**config.mk**
```make
export PLATFORM = ihp-sg13g2
export DESIGN_NAME = pipe_dest_tracker_flat
export DESIGN_NICKNAME = d
export VERILOG_FILES = /design/src/rtl/pipe_dest_tracker_if.sv /design/src/rtl/pipe_dest_tracker.sv /design/src/flat_wrapper.sv
export SDC_FILE = /design/constraint.sdc
export NUM_CORES = 1
export LEC_CHECK = 0
export BUFFER_PORTS_ARGS = -buffer_cell sg13g2_buf_2
export CAP_MARGIN = 20
export CORE_AREA = 22 22 111 114
export CTS_CLUSTER_DIAMETER = 120
export DETAILED_ROUTE_END_ITERATION = 8
export DIE_AREA = 0 0 133 136
export GPL_TIMING_DRIVEN = 0
export PLACE_DENSITY = 0.82
export SETUP_SLACK_MARGIN = 0.1
export SLEW_MARGIN = 40
export SYNTH_ARGS = -nofsm -noshare
export SYNTH_HDL_FRONTEND = slang
export SYNTH_SLANG_ARGS = --single-unit
```
**constraint.sdc**
```tcl
create_clock -name clk -period 1.62 [get_ports clk]
set_clock_uncertainty 0.1 [all_clocks]
set_input_delay 0.324 -clock clk [delete_from_list [all_inputs] [get_ports clk]]
set_output_delay 0.324 -clock clk [all_outputs]
set_load 0.005 [all_outputs]
```
**src/rtl/pipe_dest_tracker_if.sv**
```systemverilog
// pipe_dest_tracker_if: groups the ID-stage issue inputs, the hazard-unit
// controls and the per-stage destination-tag outputs of pipe_dest_tracker.
// master = pipeline/hazard side driving ID fields, slave = the tracker itself.
interface pipe_dest_tracker_if #(
  parameter int CNT_W = 16
);
  // ID-stage instruction and hazard-unit controls
  logic             id_valid;
  logic [2:0]       id_rd;
  logic             id_regwrite;
  logic             id_memread;
  logic             stall;
  logic             redirect;
  // Per-stage tags and status
  logic [2:0]       IDEX_rd;
  logic [2:0]       EXMEM_rd;
  logic [2:0]       MEMWB_rd;
  logic [2:0]       WB_rd;
  logic             IDEX_MemRead;
  logic             EXMEM_RegWrite;
  logic             MEMWB_RegWrite;
  logic             WB_RegWrite;
  logic             pipe_empty;
  logic [CNT_W-1:0] retire_count;
  logic [CNT_W-1:0] stall_count;

  modport master (
    output id_valid, id_rd, id_regwrite, id_memread, stall, redirect,
    input  IDEX_rd, EXMEM_rd, MEMWB_rd, WB_rd, IDEX_MemRead,
           EXMEM_RegWrite, MEMWB_RegWrite, WB_RegWrite, pipe_empty,
           retire_count, stall_count
  );

  modport slave (
    input  id_valid, id_rd, id_regwrite, id_memread, stall, redirect,
    output IDEX_rd, EXMEM_rd, MEMWB_rd, WB_rd, IDEX_MemRead,
           EXMEM_RegWrite, MEMWB_RegWrite, WB_RegWrite, pipe_empty,
           retire_count, stall_count
  );
endinterface

```
**src/rtl/pipe_dest_tracker.sv**
```systemverilog
// pipe_dest_tracker: four-stage (IDEX/EXMEM/MEMWB/WB) destination-tag pipeline
// feeding the hazard/forwarding unit; applies load-use bubbles and redirect kills.
// Latency 1..4 cycles ID->stage; never back-pressures, only IDEX takes bubbles.
// Ports: clk, reset_n (async active-low), bus (slave modport): ID fields,
// stall, redirect in; stage tags, write/read flags, pipe_empty, counters out.
module pipe_dest_tracker #(
  parameter int CNT_W = 16
) (
  input  logic               clk,
  input  logic               reset_n,
  pipe_dest_tracker_if.slave bus
);

  typedef struct packed {
    logic       vld;
    logic [2:0] rd;
    logic       regwrite;
  } tag_t;

  // The load flag only matters while the entry sits in IDEX (that is where
  // the hazard unit looks for load-use), so later stages do not carry it.
  tag_t             r_idex;
  logic             r_idex_memread;
  tag_t             r_exmem;
  tag_t             r_memwb;
  tag_t             r_wb;
  logic [CNT_W-1:0] r_retire_cnt;
  logic [CNT_W-1:0] r_stall_cnt;

  tag_t             w_id_tag;
  logic             w_idex_kill;
  logic             w_stall_cnt_en;

  assign w_id_tag       = '{vld: bus.id_valid, rd: bus.id_rd, regwrite: bus.id_regwrite};
  // Redirect and stall both refuse the ID instruction; redirect wins for counting.
  assign w_idex_kill    = bus.redirect | bus.stall;
  assign w_stall_cnt_en = bus.stall & ~bus.redirect;

  always_ff @(posedge clk or negedge reset_n) begin
    if (!reset_n) begin
      r_idex         <= '0;
      r_idex_memread <= 1'b0;
      r_exmem        <= '0;
      r_memwb        <= '0;
      r_wb           <= '0;
      r_retire_cnt   <= '0;
      r_stall_cnt    <= '0;
    end else begin
      r_idex         <= w_idex_kill ? '0 : w_id_tag;
      r_idex_memread <= w_idex_kill ? 1'b0 : bus.id_memread;
      // On redirect the instruction in IDEX is younger than the branch and dies.
      r_exmem        <= bus.redirect ? '0 : r_idex;
      r_memwb        <= r_exmem;
      r_wb           <= r_memwb;

      if (r_wb.vld && (r_retire_cnt != '1)) begin
        r_retire_cnt <= r_retire_cnt + CNT_W'(1);
      end
      if (w_stall_cnt_en && (r_stall_cnt != '1)) begin
        r_stall_cnt <= r_stall_cnt + CNT_W'(1);
      end
    end
  end

  assign bus.IDEX_rd        = r_idex.vld  ? r_idex.rd  : 3'b000;
  assign bus.EXMEM_rd       = r_exmem.vld ? r_exmem.rd : 3'b000;
  assign bus.MEMWB_rd       = r_memwb.vld ? r_memwb.rd : 3'b000;
  assign bus.WB_rd          = r_wb.vld    ? r_wb.rd    : 3'b000;
  assign bus.IDEX_MemRead   = r_idex.vld  & r_idex_memread;
  assign bus.EXMEM_RegWrite = r_exmem.vld & r_exmem.regwrite;
  assign bus.MEMWB_RegWrite = r_memwb.vld & r_memwb.regwrite;
  assign bus.WB_RegWrite    = r_wb.vld    & r_wb.regwrite;
  assign bus.pipe_empty     = ~(r_idex.vld | r_exmem.vld | r_memwb.vld | r_wb.vld);
  assign bus.retire_count   = r_retire_cnt;
  assign bus.stall_count    = r_stall_cnt;

endmodule

```
**src/flat_wrapper.sv**
```systemverilog
// flat-port wrapper written by rule: the top's interface ports become plain ports
module pipe_dest_tracker_flat 
#(
  parameter int CNT_W = 16
)
  (clk, reset_n, bus_id_valid, bus_id_rd, bus_id_regwrite, bus_id_memread, bus_stall, bus_redirect, bus_IDEX_rd, bus_EXMEM_rd, bus_MEMWB_rd, bus_WB_rd, bus_IDEX_MemRead, bus_EXMEM_RegWrite, bus_MEMWB_RegWrite, bus_WB_RegWrite, bus_pipe_empty, bus_retire_count, bus_stall_count);
  pipe_dest_tracker_if #(.CNT_W(CNT_W)) bus_i ();
  input  logic clk;
  input  logic reset_n;
  input wire logic [$bits(bus_i.id_valid)-1:0] bus_id_valid;
  input wire logic [$bits(bus_i.id_rd)-1:0] bus_id_rd;
  input wire logic [$bits(bus_i.id_regwrite)-1:0] bus_id_regwrite;
  input wire logic [$bits(bus_i.id_memread)-1:0] bus_id_memread;
  input wire logic [$bits(bus_i.stall)-1:0] bus_stall;
  input wire logic [$bits(bus_i.redirect)-1:0] bus_redirect;
  output wire logic [$bits(bus_i.IDEX_rd)-1:0] bus_IDEX_rd;
  output wire logic [$bits(bus_i.EXMEM_rd)-1:0] bus_EXMEM_rd;
  output wire logic [$bits(bus_i.MEMWB_rd)-1:0] bus_MEMWB_rd;
  output wire logic [$bits(bus_i.WB_rd)-1:0] bus_WB_rd;
  output wire logic [$bits(bus_i.IDEX_MemRead)-1:0] bus_IDEX_MemRead;
  output wire logic [$bits(bus_i.EXMEM_RegWrite)-1:0] bus_EXMEM_RegWrite;
  output wire logic [$bits(bus_i.MEMWB_RegWrite)-1:0] bus_MEMWB_RegWrite;
  output wire logic [$bits(bus_i.WB_RegWrite)-1:0] bus_WB_RegWrite;
  output wire logic [$bits(bus_i.pipe_empty)-1:0] bus_pipe_empty;
  output wire logic [$bits(bus_i.retire_count)-1:0] bus_retire_count;
  output wire logic [$bits(bus_i.stall_count)-1:0] bus_stall_count;
  assign bus_i.id_valid = bus_id_valid;
  assign bus_i.id_rd = bus_id_rd;
  assign bus_i.id_regwrite = bus_id_regwrite;
  assign bus_i.id_memread = bus_id_memread;
  assign bus_i.stall = bus_stall;
  assign bus_i.redirect = bus_redirect;
  assign bus_IDEX_rd = bus_i.IDEX_rd;
  assign bus_EXMEM_rd = bus_i.EXMEM_rd;
  assign bus_MEMWB_rd = bus_i.MEMWB_rd;
  assign bus_WB_rd = bus_i.WB_rd;
  assign bus_IDEX_MemRead = bus_i.IDEX_MemRead;
  assign bus_EXMEM_RegWrite = bus_i.EXMEM_RegWrite;
  assign bus_MEMWB_RegWrite = bus_i.MEMWB_RegWrite;
  assign bus_WB_RegWrite = bus_i.WB_RegWrite;
  assign bus_pipe_empty = bus_i.pipe_empty;
  assign bus_retire_count = bus_i.retire_count;
  assign bus_stall_count = bus_i.stall_count;
  pipe_dest_tracker #(.CNT_W(CNT_W)) u_core (.clk(clk), .reset_n(reset_n), .bus(bus_i));
endmodule
```
Word level (Yosys, flattened, before mapping)
Index checks and enable logic that the tools add are counted.
- add/subtract/negate cells: 2
- $mul: 0
- div/mod/pow operators: 0
- order comparisons: 0
- equality and inequality tests: 2
- shift operators: 0
- multiplexer cells: 7
- bitwise gates (word level): 11
- reduce and logical (&&, ||, !) cells: 2
- operators by type and width (kind ; number):
    16-bit by 1-bit adder with 16-bit output, second input constant ; 2
    16-bit inequality test, second input constant ; 2
    3-bit 2-to-1 mux ; 4
    5-bit 2-to-1 mux ; 2
    1-bit bitwise AND ; 5
    1-bit bitwise OR ; 4
    1-bit logical AND ; 2
    1-bit NOT ; 2
    1-bit 2-to-1 mux ; 1
- register bits after elaboration: 53
- bits in latches: 0
- memory bits (writable): 0
- bits in read-only memories: 0
- bits of input ports: 10
- output and inout port bits: 49
- word-level logic and storage cells: 39
- memories: 0

Depth between registers and ports, before layout
Gate-level depths: netlist of run 1.
- depth after elaboration: 4
- mapped depth: 4
- depth with buffers taken out: 4

Least setup slack after synthesis of run 1
OpenSTA, ideal clock, no wires.
- path type: input to register
- from: in bus_redirect
- to: reg u_core.r_stall_cnt[14], in the netlist u_core.bus.stall_count[14]
- setup time: 0.122 ns
- arrival time: 1.008 ns
- data required time: 1.398 ns
- path slack: 0.390 ns
- cell stages on the path: 4
- buffers on the path: 0
- cell sequence: nand2b_1 nor4_2 nor2b_2 mux2_1
- longest elaborated chain between the ends: 3
- RTL lines (element ; RTL line ; text):
    from (decl) ; flat_wrapper.sv:15 ; input wire logic [$bits(bus_i.redirect)-1:0] bus_redirect;
    1-bit NOT ; pipe_dest_tracker.sv:37 ; assign w_stall_cnt_en = bus.stall & ~bus.redirect;
    1-bit bitwise AND ; pipe_dest_tracker.sv:37 ;
    1-bit logical AND ; pipe_dest_tracker.sv:59 ; if (w_stall_cnt_en && (r_stall_cnt != '1)) begin
    to (signal assigned) ; pipe_dest_tracker.sv:60 ; r_stall_cnt <= r_stall_cnt + CNT_W'(1);
    to (decl) ; pipe_dest_tracker.sv:28 ; logic [CNT_W-1:0] r_stall_cnt;
Every way passes these cells.
A chain may end at the register's enable or synchronous reset.

Worst setup path in the final report of run 1
- from: reg u_core.r_stall_cnt[4], in the netlist u_core.bus.stall_count[4]
- to: reg u_core.r_stall_cnt[14], in the netlist u_core.bus.stall_count[14]
- longest elaborated chain between the ends: 2
- elaborated cells between the ends (all ways): 3
- classes of those cells: add/sub (1); eq/ne (1); reduce/logical (1)
- RTL lines (element):
    branches (longest 2 deep; another with 16-bit by 1-bit adder with 16-bit output)
Several ways; the timed one is not identified.

==> flow_metrics.py, run 1 <==
metrics = {
    "worst_setup_path": {
        "worstReg2RegStart": "u_core.bus.stall_count[4]$_DFFE_PN0P_",
        "slowest_stage": "nor4_2",
        "critical-path-max-stage-delay_ps": 280,
        "cp-end-kind": "flip-flop",
        "reg2reg_depth": 4,
        "crit_fanout": 6,
        "cp.required_ps": 1640,
        "critPathKind": "reg2reg",
        "regToRegEndpoint": "u_core.bus.stall_count[14]$_DFFE_PN0P_",
        "cp_cell_sequence": "nand4_1 -> nor4_2 -> nor2b_2 -> mux2_1",
        "reg2reg_slack_ps": 270,
        "critPathLaunchType": "flip-flop",
        "arrival_ps": 1370,
    },
    "die": {
        "rows": 24,
        "ios": 59,
        "taps": 0,
        "core_mm2": 0.008056,
        "fp.dieW_um": 133,
        "die_h_um": 136,
        "dieArea_mm2": 0.01809,
        "start_util_pct": 49.95,
    },
    "sta": {
        "finalSetupViolCount": 0,
        "relSlewSlack_pct": 83.48,
        "rsz0062_at_grt": "false",
        "fin_crit_ps": 1348,
        "tightest_slew_ps": 414.1,
        "max_freq_mhz": 741.8,
        "finalMaxSlewViolations": 0,
        "fin_crit_sh_pct": 83.21,
        "hold_viol_final": 0,
        "fanout_violations": 0,
        "setup-tns-final_ps": 0,
    },
    "synth": {
        "ys_types": 25,
        "syn_area_mm2": 0.004024,
        "synth_area_leader_cell": "dfrbpq_1",
        "ys_seq_area_share_pct": 64.52,
        "synthFlopType": "dfrbpq_1",
        "netlist_instances": 200,
        "syn_nets": 210,
        "synth.yosys.warnings": 1,
        "syn_avg_cell_area_um2": 20.12,
        "yosys-top-cells-area": "dfrbpq_1 65%, and2_1 6.8%, a21oi_1 3.6%",
        "yosysTopAreaCellShare_pct": 64.52,
        "ys_ff_latch": 53,
    },
    "grt": {
        "grt_pass1_wl_um": 10810,
        "grt_overflow": 0,
        "grt_start_max_net_pins": 9,
        "grt_usage_pct": 5.502,
        "grt_pass1_vias": 1653,
        "antenna_found_initial": 0,
    },
    "clock_tree": {
        "clock-root-buffer": "buf_4",
        "post-cts-setup-buffers": 0,
        "cts_buffers": 9,
        "cts.clk_slew.worst_paths_ps": 50,
        "ctsHoldBuffers": 0,
        "clkSinkCount": 53,
        "clkLatencyLatePin_ps": 230,
        "cts.path.max_buffers": 2,
        "postCtsResizedCells": 0,
        "tritoncts": "done",
        "cts_htree_levels": 3,
    },
    "routing": {
        "wl_per_cell_um": 24.35,
        "via_per_inst": 5.744,
        "drcViolationCount": 0,
        "wl_metal2_um": 3867,
        "wl_um": 6843,
        "vias": 1614,
        "ant_nets": 0,
        "drt_first_pass_iters": 4,
        "routed-wl-metal4_um": 46,
        "drt-initial-drc-count": 78,
        "metal3_length_um": 2929,
    },
    "power": {
        "vdd_drop_max_mv": 4.470,
        "swShare_pct": 17.04,
        "p_leak_uw": 0.2329,
        "p_clk_share_pct": 17.4,
        "p_int_uw": 2254,
        "power.switching_uw": 462.9,
        "total_power_uw": 2717,
        "powerDensity_mw_per_mm2": 568.7,
        "p_comb_share_pct": 8.4,
        "p_seq_share_pct": 74.1,
    },
    "worst_hold_path": {
        "min_from": "u_core.r_memwb[2]$_DFF_PN0_",
        "hold_end": "u_core.r_wb[2]$_DFF_PN0_",
        "min_path_cells": 0,
        "hold_class": "reg2reg",
    },
    "layout": {
        "syn_to_final_growth_pct": 18.71,
        "fill_cells": 403,
        "fin_nets": 290,
        "fin_cells": 281,
        "fin_area_mm2": 0.004777,
        "drive_gt1_share_pct": 24.91,
        "antenna_cells": 0,
    },
    "outcome": {
        "outcome": "finished, final reports clean",
    },
    "run": {
        "drv_cap": 0,
    },
    "place": {
        "place.gp.congestion": 0.5309,
        "portBuffers": 58,
        "dpl_cell_area_mm2": 0.004630,
        "hpwlAfterDp_um": 5412,
        "dp.cells": 269,
    },
}
==> logic make-up after synthesis <==
logic type / synth area share (%)
simple gates: 24.35
flops: 64.52
mux: 2.299
buf+inv: 0.6763
xor+xnor: 3.246
compound gates: 4.914
==> cell usage in the layout, fill, tap and decap left out, types with 6 or more instances in the layout <==
cell type / netlist / final
a21oi_1: 16 / 16
and2_1: 30 / 30
buf_1: 0 / 11
buf_2: 0 / 58
buf_4: 0 / 9
dfrbpq_1: 53 / 53
inv_1: 5 / 8
nand2_1: 14 / 14
nand3_1: 7 / 7
nand4_1: 11 / 11
nor2_1: 17 / 17
nor2b_1: 8 / 8
nor4_1: 6 / 6
xnor2_1: 6 / 6
==> final cells by class <==
class	instances	area (um^2)	area share [%]
Clock buffer	9	130.6	2.735
Clock inverter	3	16.33	0.3418
Sequential cell	53	2596	54.35
Timing Repair Buffer	69	606.0	12.69
Multi-Input combinational cell	142	1401	29.32
Inverter	5	27.22	0.5697
==> worst max-delay path by stage <==
stage | depth (start not counted) | end | from
finish | 4 | u_core.bus.stall_count[14]$_DFFE_PN0P_ | u_core.bus.stall_count[4]$_DFFE_PN0P_
detailed placement | 5 | u_core.bus.stall_count[14]$_DFFE_PN0P_ | bus_redirect
floorplan | 4 | u_core.bus.stall_count[14]$_DFFE_PN0P_ | bus_redirect
CTS | 4 | u_core.bus.stall_count[14]$_DFFE_PN0P_ | u_core.bus.stall_count[4]$_DFFE_PN0P_
global placement | 5 | u_core.bus.stall_count[14]$_DFFE_PN0P_ | bus_redirect
global route | 4 | u_core.bus.stall_count[14]$_DFFE_PN0P_ | u_core.bus.stall_count[4]$_DFFE_PN0P_
==> registers in the layout, summed over array words and instances, names as in the netlist <==
signal and flops:
u_core.r_memwb 5, u_core.r_wb 5, u_core.bus.retire_count 16, u_core.r_idex_memread 1
u_core.bus.stall_count 16, u_core.r_exmem 5, u_core.r_idex 5
==> power groups by stage <==
stage / combinational (uW) / sequential, uW / clock [uW]
floorplan: 91.3 / 2020 / 0
global placement: 218 / 2030 / 0
detailed placement: 234 / 2040 / 0
CTS: 235 / 2010 / 496
global route: 257 / 2030 / 536
finish: 229 / 2010 / 474
==> Yosys cell counts, drive strengths merged (2+ instances only) <==
library cell / instances
nor4: 7
and2: 30
a21oi: 16
nor2: 17
nand4: 11
dfrbpq: 53
nor3: 4
nand2: 14
a21o: 2
or2: 2
mux2: 5
o21ai: 3
inv: 5
nand2b: 2
xnor2: 6
nor2b: 9
nand3: 7
xor2: 3
==> per-stage QoR <==
stage,util (%),hold slack (ps),worst slack (ps)
3_5_place_dp,57.48,94.25,160.9
6_report,59.30,105.4,272.0
3_3_place_gp,56.49,93.24,168.2
4_1_cts,59.30,106.6,264.6
5_1_grt,59.30,110.7,162.3
2_1_floorplan,-,91.90,390.0
==> worst max-delay path: cells and delay by family (launching register included) <==
family / cells / cell delay (ps)
multiplexers: 1 / 170
AND/OR/NAND/NOR: 3 / 720
flip-flops: 1 / 240
==> per-layer routing <==
metal	track usage, %	share of wire (%)
Metal5	0	0
Metal4	0	0.67
Metal3	8.306	43
Metal2	14.59	57
(Power assumes the default switching activity.)
==> run 2, diff against run 1 <==
==> constraint.sdc (replaced) <==
create_clock -name clk -period 1.26 [get_ports clk]
set_clock_uncertainty 0.1 [all_clocks]
set_input_delay 0.252 -clock clk [delete_from_list [all_inputs] [get_ports clk]]
set_output_delay 0.252 -clock clk [all_outputs]
set_load 0.005 [all_outputs]
==> flow_metrics.py, run 2 (synthesized netlist as in run 1, its figures left out) <==
metrics = {
    "outcome": {
        "outcome": "finished, final reports clean",
    },
    "grt": {
        "grt_overflow": 0,
        "grt_pass1_wl_um": 11150,
        "antenna_found_initial": 0,
        "grt_start_max_net_pins": 9,
        "grt_pass1_vias": 1686,
        "grt_usage_pct": 5.723,
    },
    "layout": {
        "layout.area.seq_mm2": 0.002627,
        "layout_common_cells": "66 x buf_2, 38 x buf_1, 36 x dfrbpq_1, 30 x and2_1, 17 x dfrbpq_2",
        "syn_to_final_growth_pct": 30.43,
        "drive_gt1_share_pct": 36.36,
        "fin_nets": 324,
        "post-route-util_pct": 65.16,
        "fill_cells": 362,
        "fin_area_mm2": 0.005249,
        "final_common_cell": "buf_2",
        "multiInputGateArea_mm2": 0.001520,
        "antenna_cells": 0,
    },
    "clock_tree": {
        "clkLatencyLatePin_ps": 230,
        "cts_htree_levels": 3,
        "tritoncts": "done",
        "clock-root-buffer": "buf_4",
        "clkSinkCount": 53,
        "cts.clk_slew.worst_paths_ps": 50,
        "cts_buffers": 9,
        "cts.path.max_buffers": 2,
        "ctsHoldBuffers": 0,
    },
    "routing": {
        "wl_per_cell_um": 24.05,
        "drt-initial-drc-count": 109,
        "drcViolationCount": 0,
        "vias": 1737,
        "via_per_inst": 5.445,
        "wl_um": 7673,
        "ant_nets": 0,
        "drt_first_pass_iters": 4,
    },
    "sta": {
        "fin_crit_sh_pct": 93.90,
        "hold_ws_ps": 61.82,
        "hold_viol_final": 0,
        "finalMaxSlewViolations": 0,
        "fanout_violations": 0,
        "fin_crit_ps": 1183,
        "tightest_slew_ps": 238.7,
        "max_freq_mhz": 845.2,
        "finalSetupViolCount": 0,
        "rsz0062_at_grt": "true",
        "relSlewSlack_pct": 90.48,
        "setup-tns-final_ps": 0,
    },
    "power": {
        "power.switching_uw": 640.2,
        "vdd_drop_max_mv": 12.94,
        "p_leak_uw": 0.2126,
        "total_power_uw": 3616,
        "powerDensity_mw_per_mm2": 688.9,
        "swShare_pct": 17.70,
        "p_seq_share_pct": 72.0,
        "p_clk_share_pct": 18.1,
        "p_comb_share_pct": 9.8,
        "p_int_uw": 2976,
    },
    "run": {
        "drv_cap": 0,
    },
    "worst_setup_path": {
        "arrival_ps": 1200,
        "reg2reg_depth": 6,
        "critPathLaunchType": "flip-flop",
        "crit_fanout": 8,
        "critPathKind": "reg2reg",
        "cp-end-kind": "flip-flop",
        "cp.required_ps": 1270,
    },
    "place": {
        "portBuffers": 58,
        "place.gp.congestion": 0.5344,
        "dpl_cell_area_mm2": 0.004632,
        "hpwlAfterDp_um": 5514,
    },
    "die": {
        "ios": 59,
        "taps": 0,
        "dieArea_mm2": 0.01809,
        "die_h_um": 136,
        "fp.dieW_um": 133,
        "rows": 24,
        "start_util_pct": 49.95,
        "core_mm2": 0.008056,
    },
    "worst_hold_path": {
        "hold_class": "in2reg",
        "min_path_cells": 2,
    },
}
run 2: cell count changes in the layout (fill, tap and decap cells not counted), sizes merged:
| cell | previous run | this run |
|---|---|---|
| buf | 78 | 116 |
run 2: metrics by stage:
stage | setup WS [ps] | instances
final | 76.82 | 319
after CTS | 58.00 | 295
after floorplan | 100.7 | 200
after global placement | -120.9 | 258
after global routing | 17.79 | 319
after detailed placement | -137.9 | 269
run 2: final cells by class:
type,instances,share of cell area (%)
clock buffer,13,3.042
clock inverter,3,0.3111
inverter,5,0.5185
multi-input combinational,142,28.97
sequential,53,50.05
timing repair buffer,103,17.11
run 2: path summary, 6_finish.rpt:
kind / startpoint / to / slack [ps]
max: u_core.r_wb[4]$_DFF_PN0_ / u_core.bus.retire_count[9]$_DFFE_PN0P_ / 80
min: bus_id_valid / u_core.r_idex[4]$_DFF_PN0_ / 60
max reg2reg: u_core.r_wb[4]$_DFF_PN0_ / u_core.bus.retire_count[9]$_DFFE_PN0P_ / 80
min reg2reg: u_core.r_memwb[1]$_DFF_PN0_ / u_core.r_wb[1]$_DFF_PN0_ / 110
max in group asynchronous: reset_n / u_core.bus.stall_count[10]$_DFFE_PN0P_ / 390
min in group asynchronous: reset_n / u_core.r_idex[4]$_DFF_PN0_ / 350
run 2: what timing repair did:
| item | 4_1_cts | 5_1_grt |
|---|---|---|
| resized for setup | 10 | 32 |
| setup buffers | 10 | 24 |
| endpoints found under the setup margin | 29 | 32 |
| pin swaps | 9 | 20 |
run 2: metal layers:
| layer | wire length (um) | global-route usage [%] | part of all wire [%] |
|---|---|---|---|
| Metal3 | 3139 | 8.364 | 41 |
| Metal4 | 174 | 0 | 2.3 |
| Metal5 | 0 | 0 | 0 |
| Metal2 | 4359 | 15.55 | 57 |
run 2: critical path, cell delays in order (launching register included):
cell      delay (ps)
dfrbpq_1         210
buf_8             90
and4_1           170
nand2_2           90
buf_1            100
nor4_2           170
xor2_1           130
run 2: power by group through the flow:
stage               clock network [uW]  registers (uW)  logic (uW)
floorplan                            0            2600         117
global placement                     0            2620         280
detailed placement                   0            2620         302
CTS                                685            2590         310
global route                       738            2620         390
finish                             656            2600         355
==> run 3, diff against run 2 <==
--- a/config.mk
+++ b/config.mk
@@ -7,12 +7,12 @@
 export LEC_CHECK = 0
 export BUFFER_PORTS_ARGS = -buffer_cell sg13g2_buf_2
 export CAP_MARGIN = 20
-export CORE_AREA = 22 22 111 114
+export CORE_AREA = 22 22 131 134
 export CTS_CLUSTER_DIAMETER = 120
 export DETAILED_ROUTE_END_ITERATION = 8
-export DIE_AREA = 0 0 133 136
+export DIE_AREA = 0 0 153 156
 export GPL_TIMING_DRIVEN = 0
-export PLACE_DENSITY = 0.82
+export PLACE_DENSITY = 0.59
 export SETUP_SLACK_MARGIN = 0.1
 export SLEW_MARGIN = 40
 export SYNTH_ARGS = -nofsm -noshare
==> flow_metrics.py, run 3 (synthesized netlist as in run 1, its figures left out) <==
metrics = {
    "outcome": {
        "outcome": "finished, final reports clean",
    },
    "worst_setup_path": {
        "crit_fanout": 4,
        "cp.required_ps": 1290,
        "reg2reg_slack_ps": 100,
        "crit_start": "u_core.bus.stall_count[6]$_DFFE_PN0P_",
        "arrival_ps": 1190,
        "cp_cell_sequence": "nand4_1 -> nor4_2 -> nor2b_2 -> mux2_1",
        "critical-path-max-stage-delay_ps": 230,
        "critPathKind": "reg2reg",
        "slowest_stage": "nor4_2",
        "reg2reg_depth": 4,
        "critPathLaunchType": "flip-flop",
        "regToRegEndpoint": "u_core.bus.stall_count[14]$_DFFE_PN0P_",
        "cp-end-kind": "flip-flop",
        "worstReg2RegStart": "u_core.bus.stall_count[6]$_DFFE_PN0P_",
    },
    "clock_tree": {
        "clock-root-buffer": "buf_4",
        "ctsHoldBuffers": 0,
        "cts.clk_slew.worst_paths_ps": 50,
        "tritoncts": "done",
        "cts_buffers": 9,
        "clkSinkCount": 53,
        "clkLatencyLatePin_ps": 240,
        "cts.path.max_buffers": 2,
        "cts_htree_levels": 3,
    },
    "routing": {
        "wl_per_cell_um": 24.97,
        "wl_um": 7815,
        "ant_nets": 0,
        "drcViolationCount": 0,
        "via_per_inst": 5.476,
        "vias": 1714,
        "drt_first_pass_iters": 4,
        "metal3_length_um": 3407,
        "routed-wl-metal4_um": 56,
        "wl_metal2_um": 4351,
        "drt-initial-drc-count": 74,
    },
    "sta": {
        "fin_crit_sh_pct": 92.23,
        "setup-tns-final_ps": 0,
        "finalMaxSlewViolations": 0,
        "relSlewSlack_pct": 89.79,
        "finalSetupViolCount": 0,
        "fanout_violations": 0,
        "hold_ws_ps": 58.51,
        "hold_viol_final": 0,
        "fin_crit_ps": 1162,
        "tightest_slew_ps": 256.1,
        "max_freq_mhz": 860.5,
        "rsz0062_at_grt": "true",
    },
    "layout": {
        "drive_gt1_share_pct": 33.23,
        "fin_cells": 313,
        "final_common_cell": "buf_2",
        "fin_nets": 318,
        "fill_cells": 754,
        "layout_common_cells": "62 x buf_2, 37 x dfrbpq_1, 36 x buf_1, 30 x and2_1",
        "antenna_cells": 0,
        "syn_to_final_growth_pct": 28.31,
    },
    "worst_hold_path": {
        "min_path_cells": 2,
        "hold_end": "u_core.r_idex[2]$_DFF_PN0_",
        "hold_class": "in2reg",
        "min_from": "bus_id_rd[1]",
    },
    "power": {
        "total_power_uw": 3633,
        "vdd_drop_max_mv": 6.387,
        "p_leak_uw": 0.4392,
        "powerDensity_mw_per_mm2": 703.5,
    },
    "die": {
        "taps": 0,
        "core_mm2": 0.01189,
        "rows": 29,
        "start_util_pct": 33.84,
        "die_h_um": 156,
        "ios": 59,
        "dieArea_mm2": 0.02387,
        "fp.dieW_um": 153,
    },
    "grt": {
        "grt_usage_pct": 4.477,
        "grt_pass1_wl_um": 11650,
        "grt_pass1_vias": 1743,
        "grt_start_max_net_pins": 9,
        "antenna_found_initial": 0,
        "grt_overflow": 0,
    },
    "place": {
        "portBuffers": 58,
        "place.gp.congestion": 0.5252,
        "dp.cells": 269,
        "hpwlAfterDp_um": 5667,
    },
    "run": {
        "drv_cap": 0,
    },
}
[run 3: worst max-delay path by stage]
stage | endpoint | cells after the start
floorplan | u_core.bus.stall_count[14]$_DFFE_PN0P_ | 4
global placement | u_core.bus.stall_count[14]$_DFFE_PN0P_ | 5
detailed placement | u_core.bus.stall_count[14]$_DFFE_PN0P_ | 5
CTS | u_core.bus.retire_count[9]$_DFFE_PN0P_ | 5
global route | u_core.bus.stall_count[11]$_DFFE_PN0P_ | 5
finish | u_core.bus.stall_count[14]$_DFFE_PN0P_ | 4
[run 3: metal layers]
layer	vias to the layer above	global-route usage, %	share of wire [%]
Metal5	-	0	0
Metal4	0	0	0.72
Metal3	16	7.055	44
Metal2	743	11.43	56
Metal1	955	-	-
[run 3: power breakdown]
part           internal (uW)  switching, uW
Combinational            178            195
Sequential              2490           86.7
Clock                    306            374
[run 3: final cells by class]
cell class,count,area (um^2),area share (%)
clock buffer,13,159.7,3.092
clock inverter,3,16.33,0.3162
inverter,5,27.22,0.5271
multi-input combinational,142,1488,28.81
sequential,53,2625,50.84
timing repair buffer,97,847.3,16.41
[run 3: through the flow]
stage          util, %  setup slack (ps)  instance area (um^2)
3_3_place_gp     38.28            -145.7                  4552
2_1_floorplan        -             100.7                  4026
3_5_place_dp     38.95            -150.8                  4632
5_1_grt          43.42             3.990                  5164
4_1_cts          41.85             67.89                  4977
6_report         43.42             97.85                  5164
[run 3: timing repair]
action                                 4_1_cts  5_1_grt
gates resized for setup                     12       21
setup buffers                               14       14
setup endpoints to repair                   31       28
cloned                                       0        0
pin swaps                                    7       14
endpoints found under the hold margin        0        0
[run 3: worst max-delay path: cells and delay by family, from the launching register on]
family / cells / cell delay [ps]
flip-flops: 1 / 210
AND/OR/NAND/NOR: 3 / 580
multiplexers: 1 / 160
